--- config.mk ---
export PLATFORM = ihp-sg13g2
export DESIGN_NAME = fp_int_mul_serial_flat
export DESIGN_NICKNAME = d
export VERILOG_FILES = /design/src/rtl/fp_int_mul_serial_if.sv /design/src/rtl/fp_int_mul_serial.sv /design/src/flat_wrapper.sv
export SDC_FILE = /design/constraint.sdc
export NUM_CORES = 1
export LEC_CHECK = 0
export ABC_AREA = 1
export BUFFER_PORTS_ARGS = -buffer_cell sg13g2_buf_2
export CAP_MARGIN = 30
export CORE_MARGIN = 18
export CORE_UTILIZATION = 40
export CTS_BUF_LIST = sg13g2_buf_4 sg13g2_buf_8 sg13g2_buf_16
export DETAILED_ROUTE_END_ITERATION = 10
export PLACE_DENSITY = 0.59
export SLEW_MARGIN = 20
export SYNTH_ARGS = -nofsm -noshare
export SYNTH_HDL_FRONTEND = slang
export SYNTH_SLANG_ARGS = --single-unit
--- constraint.sdc ---
create_clock -name clk -period 8.11 [get_ports clk]
set_clock_uncertainty 0.1 [all_clocks]
set_input_delay 2.433 -clock clk [delete_from_list [all_inputs] [get_ports clk]]
set_output_delay 2.433 -clock clk [all_outputs]
set_load 0.01 [all_outputs]
--- src/rtl/fp_int_mul_serial_if.sv ---
// Operand/result bundle for the bit-serial FP x INT multiplier.
// The master drives activation and weight bits; the slave returns the product and forwards inputs.
interface fp_int_mul_serial_if #(
    parameter int EXP_WIDTH  = 5,
    parameter int MAN_WIDTH  = 10,
    parameter int MAX_PREC   = 8,
    parameter int PREC_WIDTH = 4,
    parameter int ACT_WIDTH  = 1 + EXP_WIDTH + MAN_WIDTH,
    parameter int PROD_WIDTH = MAN_WIDTH + 1 + MAX_PREC
);
    logic [ACT_WIDTH-1:0]  act;
    logic                  w;
    logic                  in_valid;
    logic [PREC_WIDTH-1:0] precision;
    logic                  w_signed;

    logic                  out_valid;
    logic                  sign_out;
    logic [EXP_WIDTH-1:0]  exp_out;
    logic [PROD_WIDTH-1:0] mant_out;
    logic                  zero_out;
    logic                  busy;
    logic [ACT_WIDTH-1:0]  act_fwd;
    logic                  w_fwd;
    logic                  valid_fwd;

    modport master (
        output act, w, in_valid, precision, w_signed,
        input  out_valid, sign_out, exp_out, mant_out, zero_out, busy,
        input  act_fwd, w_fwd, valid_fwd
    );

    modport slave (
        input  act, w, in_valid, precision, w_signed,
        output out_valid, sign_out, exp_out, mant_out, zero_out, busy,
        output act_fwd, w_fwd, valid_fwd
    );
endinterface

--- src/rtl/fp_int_mul_serial.sv ---
// Bit-serial FP16 x INT-N multiplier: MSB-first weight bits build an exact, un-normalised
// product of the hidden-1 mantissa and the weight, with systolic forwarding of the inputs.
//
// state  | meaning
// S_IDLE | waiting for a first weight bit (a P == 1 operation completes here)
// S_ACC  | accumulating weight bits 2..P, holding while in_valid is low
module fp_int_mul_serial #(
    parameter int EXP_WIDTH  = 5,
    parameter int MAN_WIDTH  = 10,
    parameter int MAX_PREC   = 8,
    parameter int PREC_WIDTH = 4,
    parameter int ACT_WIDTH  = 1 + EXP_WIDTH + MAN_WIDTH,
    parameter int PROD_WIDTH = MAN_WIDTH + 1 + MAX_PREC
) (
    input  logic              clk,
    input  logic              rst,
    fp_int_mul_serial_if.slave bus
);
    localparam int ACC_WIDTH = PROD_WIDTH + 1;

    typedef enum logic {S_IDLE, S_ACC} state_t;

    state_t                       r_state;
    state_t                       w_state_nxt;
    logic signed [ACC_WIDTH-1:0]  r_acc;
    logic signed [ACC_WIDTH-1:0]  w_acc_nxt;
    logic [PREC_WIDTH-1:0]        r_cnt;
    logic [PREC_WIDTH-1:0]        w_cnt_nxt;
    logic [PREC_WIDTH-1:0]        r_prec;
    logic [PREC_WIDTH-1:0]        w_prec_eff;
    logic [MAN_WIDTH:0]           r_m;
    logic [MAN_WIDTH:0]           w_m_in;
    logic signed [ACC_WIDTH-1:0]  w_m_ext_in;
    logic signed [ACC_WIDTH-1:0]  w_m_ext_r;
    logic [EXP_WIDTH-1:0]         r_exp;
    logic                         r_sign;
    logic [EXP_WIDTH-1:0]         w_fin_exp;
    logic                         w_fin_sign;
    logic                         w_first;
    logic                         w_done;
    logic                         w_acc_neg;
    logic                         w_is_zero;
    logic [PROD_WIDTH-1:0]        w_mag;

    logic                         r_out_valid;
    logic                         r_sign_out;
    logic [EXP_WIDTH-1:0]         r_exp_out;
    logic [PROD_WIDTH-1:0]        r_mant_out;
    logic                         r_zero_out;
    logic [ACT_WIDTH-1:0]         r_act_fwd;
    logic                         r_w_fwd;
    logic                         r_valid_fwd;

    // Out-of-range precision codes (0 or above MAX_PREC) run at full width.
    assign w_prec_eff = (bus.precision >= PREC_WIDTH'(1) && bus.precision <= PREC_WIDTH'(MAX_PREC))
                        ? bus.precision : PREC_WIDTH'(MAX_PREC);
    assign w_m_in     = {1'b1, bus.act[MAN_WIDTH-1:0]};
    assign w_m_ext_in = {{MAX_PREC{1'b0}}, w_m_in};
    assign w_m_ext_r  = {{MAX_PREC{1'b0}}, r_m};
    assign w_first    = (r_state == S_IDLE) && bus.in_valid;

    always_ff @(posedge clk or negedge rst) begin
        if (!rst) begin
            r_state <= S_IDLE;
        end else begin
            r_state <= w_state_nxt;
        end
    end

    always_comb begin
        w_state_nxt = r_state;
        w_acc_nxt   = r_acc;
        w_cnt_nxt   = r_cnt;
        w_done      = 1'b0;
        w_fin_exp   = r_exp;
        w_fin_sign  = r_sign;
        case (r_state)
            S_IDLE: begin
                if (bus.in_valid) begin
                    w_fin_exp  = bus.act[ACT_WIDTH-2 -: EXP_WIDTH];
                    w_fin_sign = bus.act[ACT_WIDTH-1];
                    // The MSB of a two's-complement weight carries negative weight.
                    if (bus.w) begin
                        w_acc_nxt = bus.w_signed ? -w_m_ext_in : w_m_ext_in;
                    end else begin
                        w_acc_nxt = '0;
                    end
                    w_cnt_nxt = PREC_WIDTH'(1);
                    if (w_prec_eff == PREC_WIDTH'(1)) begin
                        w_done = 1'b1;
                    end else begin
                        w_state_nxt = S_ACC;
                    end
                end
            end
            S_ACC: begin
                if (bus.in_valid) begin
                    w_acc_nxt = (r_acc <<< 1) + (bus.w ? w_m_ext_r : '0);
                    w_cnt_nxt = r_cnt + PREC_WIDTH'(1);
                    if (w_cnt_nxt == r_prec) begin
                        w_done      = 1'b1;
                        w_state_nxt = S_IDLE;
                    end
                end
            end
            default: begin
                w_state_nxt = S_IDLE;
            end
        endcase
    end

    // Subnormal activations (exponent 0) are flushed to a zero product.
    assign w_acc_neg = w_acc_nxt[ACC_WIDTH-1];
    assign w_mag     = PROD_WIDTH'(w_acc_neg ? -w_acc_nxt : w_acc_nxt);
    assign w_is_zero = (w_acc_nxt == '0) || (w_fin_exp == '0);

    always_ff @(posedge clk or negedge rst) begin
        if (!rst) begin
            r_acc       <= '0;
            r_cnt       <= '0;
            r_prec      <= '0;
            r_m         <= '0;
            r_exp       <= '0;
            r_sign      <= 1'b0;
            r_out_valid <= 1'b0;
            r_sign_out  <= 1'b0;
            r_exp_out   <= '0;
            r_mant_out  <= '0;
            r_zero_out  <= 1'b0;
            r_act_fwd   <= '0;
            r_w_fwd     <= 1'b0;
            r_valid_fwd <= 1'b0;
        end else begin
            r_acc       <= w_acc_nxt;
            r_cnt       <= w_cnt_nxt;
            r_out_valid <= w_done;
            if (w_first) begin
                r_prec <= w_prec_eff;
                r_m    <= w_m_in;
                r_exp  <= bus.act[ACT_WIDTH-2 -: EXP_WIDTH];
                r_sign <= bus.act[ACT_WIDTH-1];
            end
            if (w_done) begin
                r_exp_out  <= w_fin_exp;
                r_zero_out <= w_is_zero;
                r_mant_out <= w_is_zero ? '0 : w_mag;
                r_sign_out <= w_is_zero ? 1'b0 : (w_fin_sign ^ w_acc_neg);
            end
            r_act_fwd   <= bus.act;
            r_w_fwd     <= bus.w;
            r_valid_fwd <= bus.in_valid;
        end
    end

    assign bus.out_valid = r_out_valid;
    assign bus.sign_out  = r_sign_out;
    assign bus.exp_out   = r_exp_out;
    assign bus.mant_out  = r_mant_out;
    assign bus.zero_out  = r_zero_out;
    assign bus.busy      = (r_state == S_ACC);
    assign bus.act_fwd   = r_act_fwd;
    assign bus.w_fwd     = r_w_fwd;
    assign bus.valid_fwd = r_valid_fwd;
endmodule

--- src/flat_wrapper.sv ---
// flat-port wrapper written by rule: the top's interface ports become plain ports
module fp_int_mul_serial_flat 
#(
    parameter int EXP_WIDTH  = 5,
    parameter int MAN_WIDTH  = 10,
    parameter int MAX_PREC   = 8,
    parameter int PREC_WIDTH = 4,
    parameter int ACT_WIDTH  = 1 + EXP_WIDTH + MAN_WIDTH,
    parameter int PROD_WIDTH = MAN_WIDTH + 1 + MAX_PREC
)
  (clk, rst, bus_act, bus_w, bus_in_valid, bus_precision, bus_w_signed, bus_out_valid, bus_sign_out, bus_exp_out, bus_mant_out, bus_zero_out, bus_busy, bus_act_fwd, bus_w_fwd, bus_valid_fwd);
  fp_int_mul_serial_if #(.EXP_WIDTH(EXP_WIDTH), .MAN_WIDTH(MAN_WIDTH), .MAX_PREC(MAX_PREC), .PREC_WIDTH(PREC_WIDTH), .ACT_WIDTH(ACT_WIDTH), .PROD_WIDTH(PROD_WIDTH)) bus_i ();
  input  logic clk;
  input  logic rst;
  input wire logic [$bits(bus_i.act)-1:0] bus_act;
  input wire logic [$bits(bus_i.w)-1:0] bus_w;
  input wire logic [$bits(bus_i.in_valid)-1:0] bus_in_valid;
  input wire logic [$bits(bus_i.precision)-1:0] bus_precision;
  input wire logic [$bits(bus_i.w_signed)-1:0] bus_w_signed;
  output wire logic [$bits(bus_i.out_valid)-1:0] bus_out_valid;
  output wire logic [$bits(bus_i.sign_out)-1:0] bus_sign_out;
  output wire logic [$bits(bus_i.exp_out)-1:0] bus_exp_out;
  output wire logic [$bits(bus_i.mant_out)-1:0] bus_mant_out;
  output wire logic [$bits(bus_i.zero_out)-1:0] bus_zero_out;
  output wire logic [$bits(bus_i.busy)-1:0] bus_busy;
  output wire logic [$bits(bus_i.act_fwd)-1:0] bus_act_fwd;
  output wire logic [$bits(bus_i.w_fwd)-1:0] bus_w_fwd;
  output wire logic [$bits(bus_i.valid_fwd)-1:0] bus_valid_fwd;
  assign bus_i.act = bus_act;
  assign bus_i.w = bus_w;
  assign bus_i.in_valid = bus_in_valid;
  assign bus_i.precision = bus_precision;
  assign bus_i.w_signed = bus_w_signed;
  assign bus_out_valid = bus_i.out_valid;
  assign bus_sign_out = bus_i.sign_out;
  assign bus_exp_out = bus_i.exp_out;
  assign bus_mant_out = bus_i.mant_out;
  assign bus_zero_out = bus_i.zero_out;
  assign bus_busy = bus_i.busy;
  assign bus_act_fwd = bus_i.act_fwd;
  assign bus_w_fwd = bus_i.w_fwd;
  assign bus_valid_fwd = bus_i.valid_fwd;
  fp_int_mul_serial #(.EXP_WIDTH(EXP_WIDTH), .MAN_WIDTH(MAN_WIDTH), .MAX_PREC(MAX_PREC), .PREC_WIDTH(PREC_WIDTH), .ACT_WIDTH(ACT_WIDTH), .PROD_WIDTH(PROD_WIDTH)) u_core (.clk(clk), .rst(rst), .bus(bus_i));
endmodule
Yosys cells after proc, flatten, opt, wreduce, memory -nomap -nowiden --
Index checks and enable logic that the tools add are counted.
Storage, ports and cells: output and inout bits 46, input bits 25, word-level logic and storage cells 60, flip-flop bits (word level) 91
Cells by class: bitwise logic cells 2, order comparisons 2, muxes and demuxes 27, reductions and logical operators 6, add/sub/neg operators 4, eq/ne operators 4
Operator list (number):
- $mux 20 | 4
- $pmux 20 s2 | 1
- $mux 19 | 2
- $add 20x20->20 | 1
- $logic_not 20->1 | 1
- $neg 11->20 | 1
- $neg 19->19 | 1
- $mux 4 | 3
- $mux 1 | 11
- $mux 11 | 1
- $mux 5 | 2
- $pmux 4 s2 | 1
- $logic_not 5->1 | 1
- $add 4x1->4 const B | 1
- $eq 4x1->1 const B | 1
- $eq 4x4->1 | 1
- $ge 4x1->1 const B | 1
- $le 4x4->1 const B | 1
- $ne 2x2->1 const B | 2
- $pmux 1 s2 | 2
- $logic_and 1x1->1 | 2
- $reduce_and 2->1 | 1
- $logic_or 1x1->1 | 1
- $not 1->1 | 1
- $xor 1x1->1 | 1

Longest topological paths before layout --
Gate-level depths: netlist (run 1).
word-level depth 8, gate-level depth with buffers 28, gate-level depth less buffers 27

Least setup slack after synthesis (run 1) --
No wires, ideal clock.
kind input-to-reg, start point in bus_w, end point reg u_core.r_mant_out[14] (netlist: u_core.bus.mant_out[14]), data required time 7.892 ns, library setup time 0.118 ns, cell stages on the path 26, buffers on the path 2, path slack 3.540 ns, data arrival time 4.352 ns, cell sequence buf_16 -> nand3_1 -> inv_2 -> nor2b_2 -> nand2_2 -> nand2_2 -> nand2_2 -> nand2_2 -> nand3_1 -> nand2_2 -> nand3_1 -> nand2_2 -> nand3_1 -> nand2_2 -> nand4_1 -> nor2_2 -> nand2_2 -> nor2b_2 -> a21oi_1 -> nand2_1 -> nand2_2 -> nor2_2 -> a21oi_2 -> buf_8 -> nand2_2 -> nand2_2
On the way: longest elaborated chain between the ends 7, elaborated cells on any way between the ends 11, those cells by class add/sub (2); mux (7); reduce/logical (2)
Ends and longest elaborated chain:
- start: declaration | RTL line flat_wrapper.sv:16 | input wire logic [$bits(bus_i.w)-1:0] bus_w;
- $mux 11 | RTL line fp_int_mul_serial.sv:98 | w_acc_nxt = (r_acc <<< 1) + (bus.w ? w_m_ext_r : '0);
- $add 20x20->20 | RTL line fp_int_mul_serial.sv:98
- $mux 20 | RTL line fp_int_mul_serial.sv:97 | if (bus.in_valid) begin
- $pmux 20 s2 (*) | RTL line fp_int_mul_serial.sv:77 | case (r_state)
- $neg 19->19 or $logic_not 20->1 (tied branches) | RTL line fp_int_mul_serial.sv:114, fp_int_mul_serial.sv:115
- $mux 19 or $logic_or 1x1->1 (tied branches) | RTL line fp_int_mul_serial.sv:114, fp_int_mul_serial.sv:115
- $mux 19 (*) | RTL line fp_int_mul_serial.sv:146 | r_mant_out <= w_is_zero ? '0 : w_mag;
- end signal: assignment | RTL line fp_int_mul_serial.sv:146
- end: declaration | RTL line fp_int_mul_serial.sv:48 | logic [PROD_WIDTH-1:0] r_mant_out;
Mark *: on every way between the ends. The rest lies on a longest branch, timed or not. A chain may end at the register's enable or synchronous reset.

Worst setup path after layout (run 1) --
start point in bus_w, end point reg u_core.r_mant_out[2] (netlist: u_core.bus.mant_out[2])
Same word-level chain as after synthesis.

==> results of run 1 <==
where the power goes:
part           switching (uW)  internal (uW)  total, uW
sequential               57.7            829        886
combinational             312            230        542
clock                     137            297        435
sequential cells by signal, summed over array words and instances (netlist names):
register	count
u_core.r_sign	1
u_core.bus.busy	1
u_core.bus.w_fwd	1
u_core.r_cnt	4
u_core.bus.out_valid	1
u_core.bus.mant_out	19
u_core.bus.exp_out	5
u_core.bus.valid_fwd	1
u_core.bus.zero_out	1
u_core.bus.sign_out	1
u_core.bus.act_fwd	16
u_core.r_prec	4
u_core.r_m	11
u_core.r_exp	5
u_core.r_acc	20
per-stage QoR:
stage	std cells	cell area, um^2	setup slack [ns]
floorplan	550	8770	3.54
detailed placement	638	9420	2.63
global route	660	10200	2.59
finish	660	10200	2.89
CTS	660	10200	2.94
global placement	638	9420	2.75
area by class of cell:
cell class / instances / area share (%)
Clock inverter: 5 / 0.267
Clock buffer: 17 / 7.35
Sequential cell: 91 / 43.7
Timing Repair Buffer: 105 / 8.72
Multi-Input combinational cell: 378 / 36.2
Inverter: 64 / 3.76
cells in the mapped netlist, types with 2 or more instances:
cell type | number | area share (%)
nor2_2 | 9 | 1.1
inv_1 | 53 | 3.3
o21ai_1 | 30 | 3.1
a21oi_2 | 2 | 0.33
nor2_1 | 30 | 2.5
inv_2 | 7 | 0.58
inv_4 | 4 | 0.50
buf_8 | 4 | 1.1
buf_2 | 3 | 0.31
buf_1 | 8 | 0.66
a21oi_1 | 36 | 3.7
nor3_1 | 12 | 1.2
a22oi_1 | 9 | 1.1
nand3b_1 | 4 | 0.58
mux2_1 | 9 | 1.9
nand4_1 | 2 | 0.25
xnor2_1 | 28 | 4.6
dfrbpq_1 | 91 | 51
nor2b_1 | 4 | 0.41
xor2_1 | 2 | 0.33
nand2b_1 | 20 | 2.1
nand2_2 | 57 | 7.1
nor3_2 | 2 | 0.37
nand2_1 | 83 | 6.9
and2_1 | 3 | 0.31
nand3_1 | 25 | 2.6
nor2b_2 | 9 | 1.3
metal layers:
layer	part of all wire, %	up-vias	wire length [um]
Metal1	-	2039	-
Metal2	50	1627	7740
Metal3	50	19	7680
Metal4	0.47	0	73
Metal5	0	-	0
kinds of logic (layout without fill, tap and decap cells):
logic type	count (synthesis)	after routing
AND/OR/NAND/NOR	261	261
flip-flops	91	91
buffers and inverters	81	191
AO/OA/AOI/OAI	78	78
XOR/XNOR	30	30
multiplexers	9	9
tightest hold or removal path: stages, from the launching register on:
cell and delay [ns]:
dfrbpq_1 0.18, nand2_1 0.04, nand2_1 0.05
worst min-delay path by stage:
stage                                                endpoint  cells after the start  slack (ns)
after global routing      u_core.bus.mant_out[18]$_DFFE_PN0P_                      2        0.21
final                     u_core.bus.mant_out[18]$_DFFE_PN0P_                      2        0.20
after CTS                         u_core.r_cnt[3]$_DFFE_PN0P_                      2        0.20
after detailed placement  u_core.bus.mant_out[17]$_DFFE_PN0P_                      2        0.19
after global placement            u_core.r_cnt[3]$_DFFE_PN0P_                      2        0.19
after floorplan                  u_core.r_prec[0]$_DFFE_PN0P_                      2        0.18
==> results by group, run 1 <==
Run status
  – Status: complete, but fails checks
  – Failing checks: fanout limit

Setup path
  – Critical path endpoint: u_core.bus.mant_out[2]$_DFFE_PN0P_
  – R2R Path Start: u_core.r_m[1]$_DFFE_PN0P_
  – Reg-to-reg critical path endpoint: u_core.bus.mant_out[2]$_DFFE_PN0P_
  – CP Class: in2reg
  – Slowest CP cell: nand3_1
  – Crit-path most repeated cell: nand2_2
  – Req. time, crit path: 8.19 ns
  – Startpoint Class: input pin
  – CP Capture Type: register
  – Delay-heaviest family, CP: simple AND/OR/NAND/NOR gates
  – Critical path arrival: roughly 5.3 ns
  – R2r worst-path depth: 28
  – Worst Path Max Fanout: 8
  – R2R Setup Slk: 5.09 ns
  – Crit. Startpoint: bus_w
  – Critical Path Max Stage Delay: around 0.23 ns
  – Worst path depth: 30
  – Buf+Inv Stages, Crit Path: 7

Die
  – Core Area: 21200 um^2
  – Die Span Y: 184 um
  – Die area: 33900 um^2
  – Std-Cell Rows: 38
  – Die width: between 150 and 200 um
  – Tapcells: 0
  – I/O pin count: 71
  – Initial core utilization: 41.4%

Route
  – Routed len/inst: 23.5 um
  – Final ANT Viol Nets: 0
  – # DRC: 0
  – Via count: 3685
  – DR iter-0 viols: 123
  – Via-to-Cell Ratio: 5.58
  – Pre-antenna DRT Iters: 4
  – Post-Route WL: 15500 um

Clock tree
  – Clock sink count: 91
  – Post-cts resize count: 0
  – CTS Buf Count: 17
  – Max clock buf depth: 2
  – H-tree depth: 4
  – Worst-path clk slew: 0.03 ns
  – CTS tree: built
  – Hold-fix buffers, CTS: 0
  – Post-CTS setup buffers: 0
  – Clock Latency Late Sink: 0.29 ns
  – Root Driver: buf_8

Synthesis
  – Netlist cell types: 31
  – Cell Area, Synth: between 8000 and 9000 um^2
  – Mux cell area share after synthesis: 1.86%
  – Combinational family with the most area after synthesis: simple AND/OR/NAND/NOR gates
  – Syn. warnings: 1
  – Area share of xor/xnor cells in the synthesized design: roughly 5.0%
  – Post-synth top flop: dfrbpq_1
  – Cells after Synth: 550
  – Syn Nets: 575
  – Sequential area share after synthesis: 50.9%
  – Flops & latches, synth: 91
  – Simple-gate portion of the synthesized area: 26.8%
  – Syn_area_per_cell: between 15 and 20 um^2
  – Compound-Gate Fraction of Synth Area: 8.42%

Cells and area
  – Fillcell total: 1258
  – Final net count: 682
  – Sequential cell area: 4460 um^2
  – Multi-input logic area: 3690 um^2
  – Most common cell after layout, fill and taps aside: dfrbpq_1
  – Fraction of layout cells with a size suffix above 1: 26.8%
  – Final Util: 48.2%
  – Area delta synth->final: 16.3%
  – Most frequent cells in the layout: 91 x dfrbpq_1, 83 x nand2_1, 70 x buf_2
  – Diode count: 0

Placed design
  – Routability cong.: about 0.47
  – Post-DP HPWL: 12200 um
  – # port buffers: 70

Global route
  – Metal2 Resource Use GR: 14.6%
  – Most Used Layer, Global Route: Metal2
  – Vias in the first global route: 3985
  – Global route overflow: 0
  – Total GRT Usage: 6.43%
  – Metal3 Usage GRT: 11.4%
  – Antenna violations before repair: 0
  – Grt Metal4 use: 0%
  – Global-route wire length before repair: approximately 25000 um
  – Largest net degree at the start of global routing: 17

Timing
  – Final period util: 64.4%
  – Unrepaired setup endpoints after global routing: false
  – WHS: 0.197 ns
  – Min cycle time layout: 5.22 ns
  – Fmax: ~190 MHz
  – Max-fanout violation count: 1
  – Relative slew slack: 85.4%
  – Final Max Slew Viols: 0
  – Setup TNS Final: 0 ns
  – Final setup vio count: 0
  – Final Hold Fails: 0
  – Worst-margin pin slew: ~0.37 ns

Hold path
  – Worst hold start: u_core.bus.mant_out[18]$_DFFE_PN0P_
  – Tightest Hold Check Type: reg2reg

Power
  – Pwr Total: roughly 1900 uW
  – Pwr dens: 183 nW/um^2
  – P_leak: 0.746 uW
  – Worst VDD drop: 15.8 mV

Job
  – Max-cap violations: 0
No activity file was read; power rests on OpenSTA's default activity.
==> run 2, diff against run 1 <==
clock period = 4.82 ns   (was 8.11 ns; I/O delays follow)
==> run 2 against run 1 <==
  * The flow still finishes with violations (fanout limit)
  * Setup slack got worse by 2.1 ns
  * First-iteration DRC count rose by 22%
  * Design area barely moved
  * Non-clock buffer count rose by 1
  * Combinational power rose by 68%
  * Routed wire length fell by 0.19%
  * Count of clock-buffer cells in the layout did not move
  * Via count rose by 0.30%
  * Power rose by 68%
  * Flip-flop and latch count did not move
==> results by group, run 2 (same netlist as run 1, synthesis figures left out) <==
Route
  – Metal2 wire length: 7920 um (was 7740 um)
  – WL Metal3: 7420 um (was 7680 um)
  – Via-to-Cell Ratio: 5.59 (was 5.58)
  – Post-Route WL: 15500 um (about the same)
  – Routed len/inst: 23.4 um (was 23.5 um)
  – WL Metal4: 133 um (was 73 um)
  – Via count: 3696 (was 3685)
  – DR iter-0 viols: 150 (was 123)
  – # DRC: 0 (unchanged)
  – Final ANT Viol Nets: 0 (unchanged)
  – Pre-antenna DRT Iters: 4 (unchanged)

Power
  – Worst VDD drop: 4.28 mV (was 15.8 mV)
  – Pwr Total: 3130 uW (was 1860 uW)
  – Pwr dens: 307 nW/um^2 (was 183 nW/um^2)
  – P_leak: 0.746 uW (about the same)

Die
  – I/O pin count: 71 (unchanged)
  – Std-Cell Rows: 38 (unchanged)
  – Core Area: 21200 um^2 (unchanged)
  – Die Span Y: 184 um (unchanged)
  – Tapcells: 0 (unchanged)
  – Die width: 184 um (unchanged)
  – Die area: 33900 um^2 (unchanged)
  – Initial core utilization: 41.4% (unchanged)

Setup path
  – Worst Path Max Fanout: 8 (unchanged)
  – Buf+Inv Stages, Crit Path: 6 (was 7)
  – R2R Path Start: u_core.bus.busy$_DFF_PN0_ (was u_core.r_m[1]$_DFFE_PN0P_)
  – Critical Path Max Stage Delay: 0.19 ns (was 0.23 ns)
  – CP Capture Type: register (unchanged)
  – R2r worst-path depth: 25 (was 28)
  – CP Class: in2reg (unchanged)
  – Req. time, crit path: 4.90 ns (was 8.19 ns)
  – Crit-path most repeated cell: nand2_2 (unchanged)
  – Delay-heaviest family, CP: simple AND/OR/NAND/NOR gates (unchanged)
  – Worst path depth: 29 (was 30)
  – Startpoint Class: input pin (unchanged)
  – Critical path arrival: 4.10 ns (was 5.30 ns)
  – Reg-to-reg critical path endpoint: u_core.bus.mant_out[1]$_DFFE_PN0P_ (was u_core.bus.mant_out[2]$_DFFE_PN0P_)
  – Slowest CP cell: nand3_1 (unchanged)
  – R2R Setup Slk: 1.92 ns (was 5.09 ns)

Timing
  – Final Hold Fails: 0 (unchanged)
  – Relative slew slack: 86.1% (was 85.4%)
  – Fmax: 248 MHz
  – Min cycle time layout: 4.02 ns
  – Worst-margin pin slew: 0.348 ns (was 0.365 ns)
  – Unrepaired setup endpoints after global routing: false (unchanged)
  – Max-fanout violation count: 1 (unchanged)
  – Setup TNS Final: 0 ns (unchanged)
  – Final period util: 83.5%
  – Final Max Slew Viols: 0 (unchanged)
  – Setup WS post-layout: 0.796 ns (was 2.89 ns)
  – Final setup vio count: 0 (unchanged)

Cells and area
  – Fillcell total: 1253 (was 1258)
  – Most frequent cells in the layout: 91 x dfrbpq_1, 83 x nand2_1, 71 x buf_2 (was 91 x dfrbpq_1, 83 x nand2_1, 70 x buf_2)
  – Diode count: 0 (unchanged)
  – Largest Register: u_core.r_acc (unchanged)
  – Most common cell after layout, fill and taps aside: dfrbpq_1 (unchanged)
  – Max reg flops: 20 (unchanged)
  – Final net count: 683 (was 682)
  – Area delta synth->final: 16.4% (was 16.3%)
  – Fraction of layout cells with a size suffix above 1: 26.9% (was 26.8%)

Placed design
  – Post-DP HPWL: 12100 um (was 12200 um)
  – Routability cong.: 0.463 (was 0.468)
  – # port buffers: 70 (unchanged)
  – Place WS: 0.527 ns (was 2.63 ns)

Clock tree
  – H-tree depth: 4 (unchanged)
  – Clock sink count: 91 (unchanged)
  – Root Driver: buf_8 (unchanged)
  – CTS tree: built (unchanged)
  – Hold-fix buffers, CTS: 0 (unchanged)
  – Post-cts resize count: 0 (unchanged)
  – CTS Buf Count: 17 (unchanged)
  – Clock Latency Late Sink: 0.30 ns (was 0.29 ns)
  – Worst-path clk slew: 0.03 ns (about the same)
  – Max clock buf depth: 2 (unchanged)
  – Post-CTS setup buffers: 0 (unchanged)

Run status
  – Status: complete, but fails checks (unchanged)
  – Failing checks: fanout limit (unchanged)

Hold path
  – End of the worst hold path: u_core.bus.zero_out$_DFFE_PN0P_ (was u_core.bus.mant_out[18]$_DFFE_PN0P_)
  – Worst hold start: u_core.bus.zero_out$_DFFE_PN0P_ (was u_core.bus.mant_out[18]$_DFFE_PN0P_)
  – Tightest Hold Check Type: reg2reg (unchanged)
  – Worst hold path cell count: 2 (unchanged)

Global route
  – Global-route wire length before repair: 24800 um (was 24700 um)
  – Largest net degree at the start of global routing: 17 (unchanged)
  – Global route overflow: 0 (unchanged)
  – Antenna violations before repair: 0 (unchanged)
  – Vias in the first global route: 3997 (was 3985)
  – Total GRT Usage: 6.39% (was 6.43%)

Job
  – Max-cap violations: 0 (unchanged)
## run 2: changes by cell type in the layout (fill, tap and decap cells not counted)
cell   before  now
buf_2      70   71
## run 2: stage by stage
| step | area, um^2 | utilization, % | std cells | hold WS (ns) |
|---|---|---|---|---|
| after global placement | 9430 | 44.5 | 639 | 0.187 |
| after detailed placement | 9430 | 44.5 | 639 | 0.191 |
| after CTS | 10200 | 48.2 | 661 | 0.201 |
| after global routing | 10200 | 48.2 | 661 | 0.213 |
| after floorplan | 8770 | - | 550 | 0.175 |
| final | 10200 | 48.2 | 661 | 0.196 |
## run 2: final cells by class
class	count	area, um^2	area share, %
Multi-Input combinational cell	378	3690	36.1
Clock buffer	17	749	7.34
Clock inverter	5	27.2	0.267
Sequential cell	91	4460	43.7
Inverter	64	383	3.75
Timing Repair Buffer	106	898	8.80
## run 2: how the worst max path moves through the flow
| stage | from | endpoint | slack (ns) |
|---|---|---|---|
| 2_1_floorplan | bus_w | u_core.bus.mant_out[14]$_DFFE_PN0P_ | 1.24 |
| 3_3_place_gp | bus_w | u_core.bus.mant_out[1]$_DFFE_PN0P_ | 0.63 |
| 3_5_place_dp | bus_w | u_core.bus.mant_out[2]$_DFFE_PN0P_ | 0.53 |
| 4_1_cts | bus_w | u_core.bus.mant_out[1]$_DFFE_PN0P_ | 0.82 |
| 5_1_grt | bus_w | u_core.bus.mant_out[5]$_DFFE_PN0P_ | 0.49 |
| 6_report | bus_w | u_core.bus.mant_out[4]$_DFFE_PN0P_ | 0.80 |
## run 2: where the power goes
group / switching [uW] / internal, uW / total, uW
combinational: 524 / 388 / 912
clock: 232 / 499 / 732
sequential: 95.5 / 1390 / 1490
total: 852 / 2280 / 3130
## run 2: worst min-delay path, delay by kind of cell, from the launching register on
family	cells	cell delay, ns
DFF	1	0.17
buffers and inverters	1	0.04
AOI/OAI and AO/OA	1	0.05
## run 2: layer usage
metal   GRT usage, %  share of wire [%]  up-vias
Metal1             -                  -     2042
Metal2          15.0                 51     1628
Metal3          11.0                 48       26
Metal4             0               0.86        0
Metal5             0                  0        -
==> run 3, diff against run 2 <==
ABC_AREA = 0   (was 1)
PLACE_DENSITY = 0.6   (was 0.59)
clock period = 3.4 ns   (was 4.82 ns; I/O delays follow)
==> run 3 against run 2 <==
  * The run still ends with fanout limit unresolved
  * Clock power is 43% higher
  * Combinational power is 69% higher
  * Sequential share of layout area is 5.2 points lower
  * Non-clock buffer count is 48 higher
  * Worst hold slack worse by 0.016 ns
  * Utilization is 2.7 points lower
  * Critical endpoint is now u_core.bus.zero_out$_DFFE_PN0P_
  * Largest cell class is now multi-input gates
  * Highest routed layer unchanged
==> results by group, run 3 <==
Cells and area
  – Largest Register: u_core.r_acc (unchanged)
  – Final net count: 797 (was 683)
  – Area delta synth->final: 11.9% (was 16.4%)
  – Diode count: 0 (unchanged)
  – Most frequent cells in the layout: 91 x dfrbpq_1, 80 x buf_1, 73 x buf_2 (was 91 x dfrbpq_1, 83 x nand2_1, 71 x buf_2)
  – Most common cell after layout, fill and taps aside: dfrbpq_1 (unchanged)
  – Fraction of layout cells with a size suffix above 1: 13.5% (was 26.9%)
  – Final Util: 45.5% (was 48.2%)
  – Max reg flops: 20 (unchanged)

Clock tree
  – Clock sink count: 91 (unchanged)
  – CTS Buf Count: 17 (unchanged)
  – Worst-path clk slew: 0.03 ns (about the same)
  – H-tree depth: 4 (unchanged)
  – Root Driver: buf_8 (unchanged)
  – Hold-fix buffers, CTS: 0 (unchanged)
  – CTS tree: built (unchanged)
  – Post-CTS setup buffers: 0 (unchanged)
  – Clock Latency Late Sink: 0.30 ns (about the same)
  – Max clock buf depth: 2 (unchanged)
  – Post-cts resize count: 0 (unchanged)

Timing
  – WHS: 0.180 ns (was 0.196 ns)
  – Min cycle time layout: 3.01 ns
  – Final period util: 88.5%
  – Max-fanout violation count: 1 (unchanged)
  – Final setup vio count: 0 (unchanged)
  – Setup TNS Final: 0 ns (unchanged)
  – Unrepaired setup endpoints after global routing: false (unchanged)
  – Fmax: 332 MHz
  – Worst-margin pin slew: 0.420 ns (was 0.348 ns)
  – Final Hold Fails: 0 (unchanged)
  – Relative slew slack: 83.2% (was 86.1%)
  – Final Max Slew Viols: 0 (unchanged)

Global route
  – Total GRT Usage: 7.46% (was 6.39%)
  – Antenna violations before repair: 0 (unchanged)
  – Global-route wire length before repair: 33500 um (was 24800 um)
  – Largest net degree at the start of global routing: 17 (unchanged)
  – Vias in the first global route: 5121 (was 3997)
  – Global route overflow: 0 (unchanged)

Route
  – DR iter-0 viols: 329 (was 150)
  – Pre-antenna DRT Iters: 5 (was 4)
  – Via count: 5143 (was 3696)
  – Final ANT Viol Nets: 0 (unchanged)
  – Routed len/inst: 27.5 um (was 23.4 um)
  – # DRC: 0 (unchanged)
  – Post-Route WL: 21300 um (was 15500 um)
  – Via-to-Cell Ratio: 6.64 (was 5.59)

Synthesis
  – Top-count cell post-synth: dfrbpq_1 (unchanged)
  – Leading area contributor after synthesis: dfrbpq_1 (unchanged)
  – Cell Area, Synth: 10300 um^2 (was 8770 um^2)
  – Syn Nets: 686 (was 575)
  – Cells after Synth: 661 (was 550)
  – Top-area cell type share of the netlist area: 43.1% (was 50.9%)
  – Syn. warnings: 1 (unchanged)
  – Netlist cell types: 38 (was 31)
  – Sequential area share after synthesis: 43.1% (was 50.9%)
  – Syn_area_per_cell: 15.7 um^2 (was 15.9 um^2)
  – Top cells by count, synth: 91 x dfrbpq_1, 72 x nand2_1, 62 x o21ai_1 (was 91 x dfrbpq_1, 83 x nand2_1, 57 x nand2_2)
  – Flops & latches, synth: 91 (unchanged)
  – Post-synth top flop: dfrbpq_1 (unchanged)
  – Synth area leaders: dfrbpq_1 43%, o21ai_1 5.4%, nand2_1 5.0%, xnor2_1 4.9%, mux2_1 4.0% (was dfrbpq_1 51%, nand2_2 7.1%, nand2_1 6.9%, xnor2_1 4.6%, a21oi_1 3.7%)

Setup path
  – CP Capture Type: register (unchanged)
  – Worst Path Max Fanout: 8 (unchanged)
  – R2R Setup Slk: 0.72 ns (was 1.92 ns)
  – R2R Path Start: u_core.r_m[3]$_DFFE_PN0P_ (was u_core.bus.busy$_DFF_PN0_)
  – Critical path endpoint: u_core.bus.zero_out$_DFFE_PN0P_ (was u_core.bus.mant_out[4]$_DFFE_PN0P_)
  – Reg-to-reg critical path endpoint: u_core.bus.zero_out$_DFFE_PN0P_ (was u_core.bus.mant_out[1]$_DFFE_PN0P_)
  – Req. time, crit path: 3.48 ns (was 4.90 ns)
  – Crit. Startpoint: bus_w (unchanged)
  – R2r worst-path depth: 13 (was 25)
  – Startpoint Class: input pin (unchanged)
  – CP Class: in2reg (unchanged)
  – Critical path arrival: 3.09 ns (was 4.10 ns)

Power
  – Pwr dens: 413 nW/um^2 (was 307 nW/um^2)
  – Pwr Total: 4790 uW (was 3130 uW)
  – Worst VDD drop: 5.74 mV (was 4.28 mV)
  – P_leak: 0.932 uW (was 0.746 uW)

Hold path
  – Worst hold start: u_core.bus.mant_out[14]$_DFFE_PN0P_ (was u_core.bus.zero_out$_DFFE_PN0P_)
  – Tightest Hold Check Type: reg2reg (unchanged)
  – Worst hold path cell count: 2 (unchanged)

Job
  – Max-cap violations: 0 (unchanged)

Placed design
  – # port buffers: 70 (unchanged)
  – Routability cong.: 0.500 (was 0.463)
  – Post-DP HPWL: 16800 um (was 12100 um)

Die
  – Std-Cell Rows: 42 (was 38)
  – Die width: 197 um (was 184 um)
  – Core Area: 25500 um^2 (was 21200 um^2)
  – I/O pin count: 71 (unchanged)
  – Tapcells: 0 (unchanged)
  – Die Span Y: 197 um (was 184 um)
  – Die area: 38700 um^2 (was 33900 um^2)
  – Initial core utilization: 40.7% (was 41.4%)

Run status
  – Status: complete, but fails checks (unchanged)
  – Failing checks: fanout limit (unchanged)
[run 3: worst min-delay path by stage]
stage,to,slack (ns)
after detailed placement,u_core.bus.mant_out[13]$_DFFE_PN0P_,0.17
after global placement,u_core.bus.sign_out$_DFFE_PN0P_,0.18
after floorplan,u_core.r_prec[2]$_DFFE_PN0P_,0.17
final,u_core.bus.mant_out[14]$_DFFE_PN0P_,0.18
after global routing,u_core.bus.mant_out[13]$_DFFE_PN0P_,0.21
after CTS,u_core.bus.mant_out[14]$_DFFE_PN0P_,0.19
[run 3: layer usage]
| layer | vias up | routed length, um | share of wire [%] | GRT usage (%) |
|---|---|---|---|---|
| Metal4 | 0 | 1280 | 6.0 | 0.586 |
| Metal3 | 184 | 8490 | 40 | 10.7 |
| Metal5 | - | 0 | 0 | 0 |
| Metal2 | 2377 | 11500 | 54 | 19.7 |
| Metal1 | 2582 | - | - | - |
[run 3: report_power, final]
| part | switching [uW] | total [uW] | internal [uW] |
|---|---|---|---|
| clock network | 336 | 1050 | 708 |
| logic | 867 | 1540 | 668 |
| registers | 235 | 2210 | 1970 |
| total | 1440 | 4790 | 3350 |
[run 3: layout make-up]
class	instances	area, um^2
repair buffers	154	1260
clock buffers	17	749
clock inverters	5	27.2
inverters	34	187
multi-input cells	474	4900
flip-flops and latches	91	4460
fillers	1520	13900
[run 3: kinds of logic after synthesis]
| group | after synthesis | share of synthesized area (%) |
|---|---|---|
| mux | 26 | 4.61 |
| simple gates | 273 | 23.9 |
| buf+inv | 96 | 9.57 |
| flops | 91 | 43.1 |
| xor+xnor | 41 | 5.75 |
| compound gates | 134 | 13.1 |
[run 3: critical path: stages]
cell and delay, ns:
buf_2 0.10, inv_1 0.15, buf_2 0.14, a21oi_1 0.07, a221oi_1 0.26, or2_1 0.16, nand3_1 0.13, or4_1 0.24
nor4_2 0.14, nand4_1 0.19, o21ai_1 0.12, buf_2 0.14, buf_1 0.13, and2_1 0.09
[run 3: per-stage QoR]
| stage | instance area, um^2 | instances | worst slack, ns |
|---|---|---|---|
| after floorplan | 10300 | 661 | 0.320 |
| after global placement | 10800 | 753 | 0.145 |
| after detailed placement | 10800 | 753 | 0.0602 |
| after CTS | 11600 | 775 | 0.370 |
| after global routing | 11600 | 775 | 0.197 |
| final | 11600 | 775 | 0.392 |
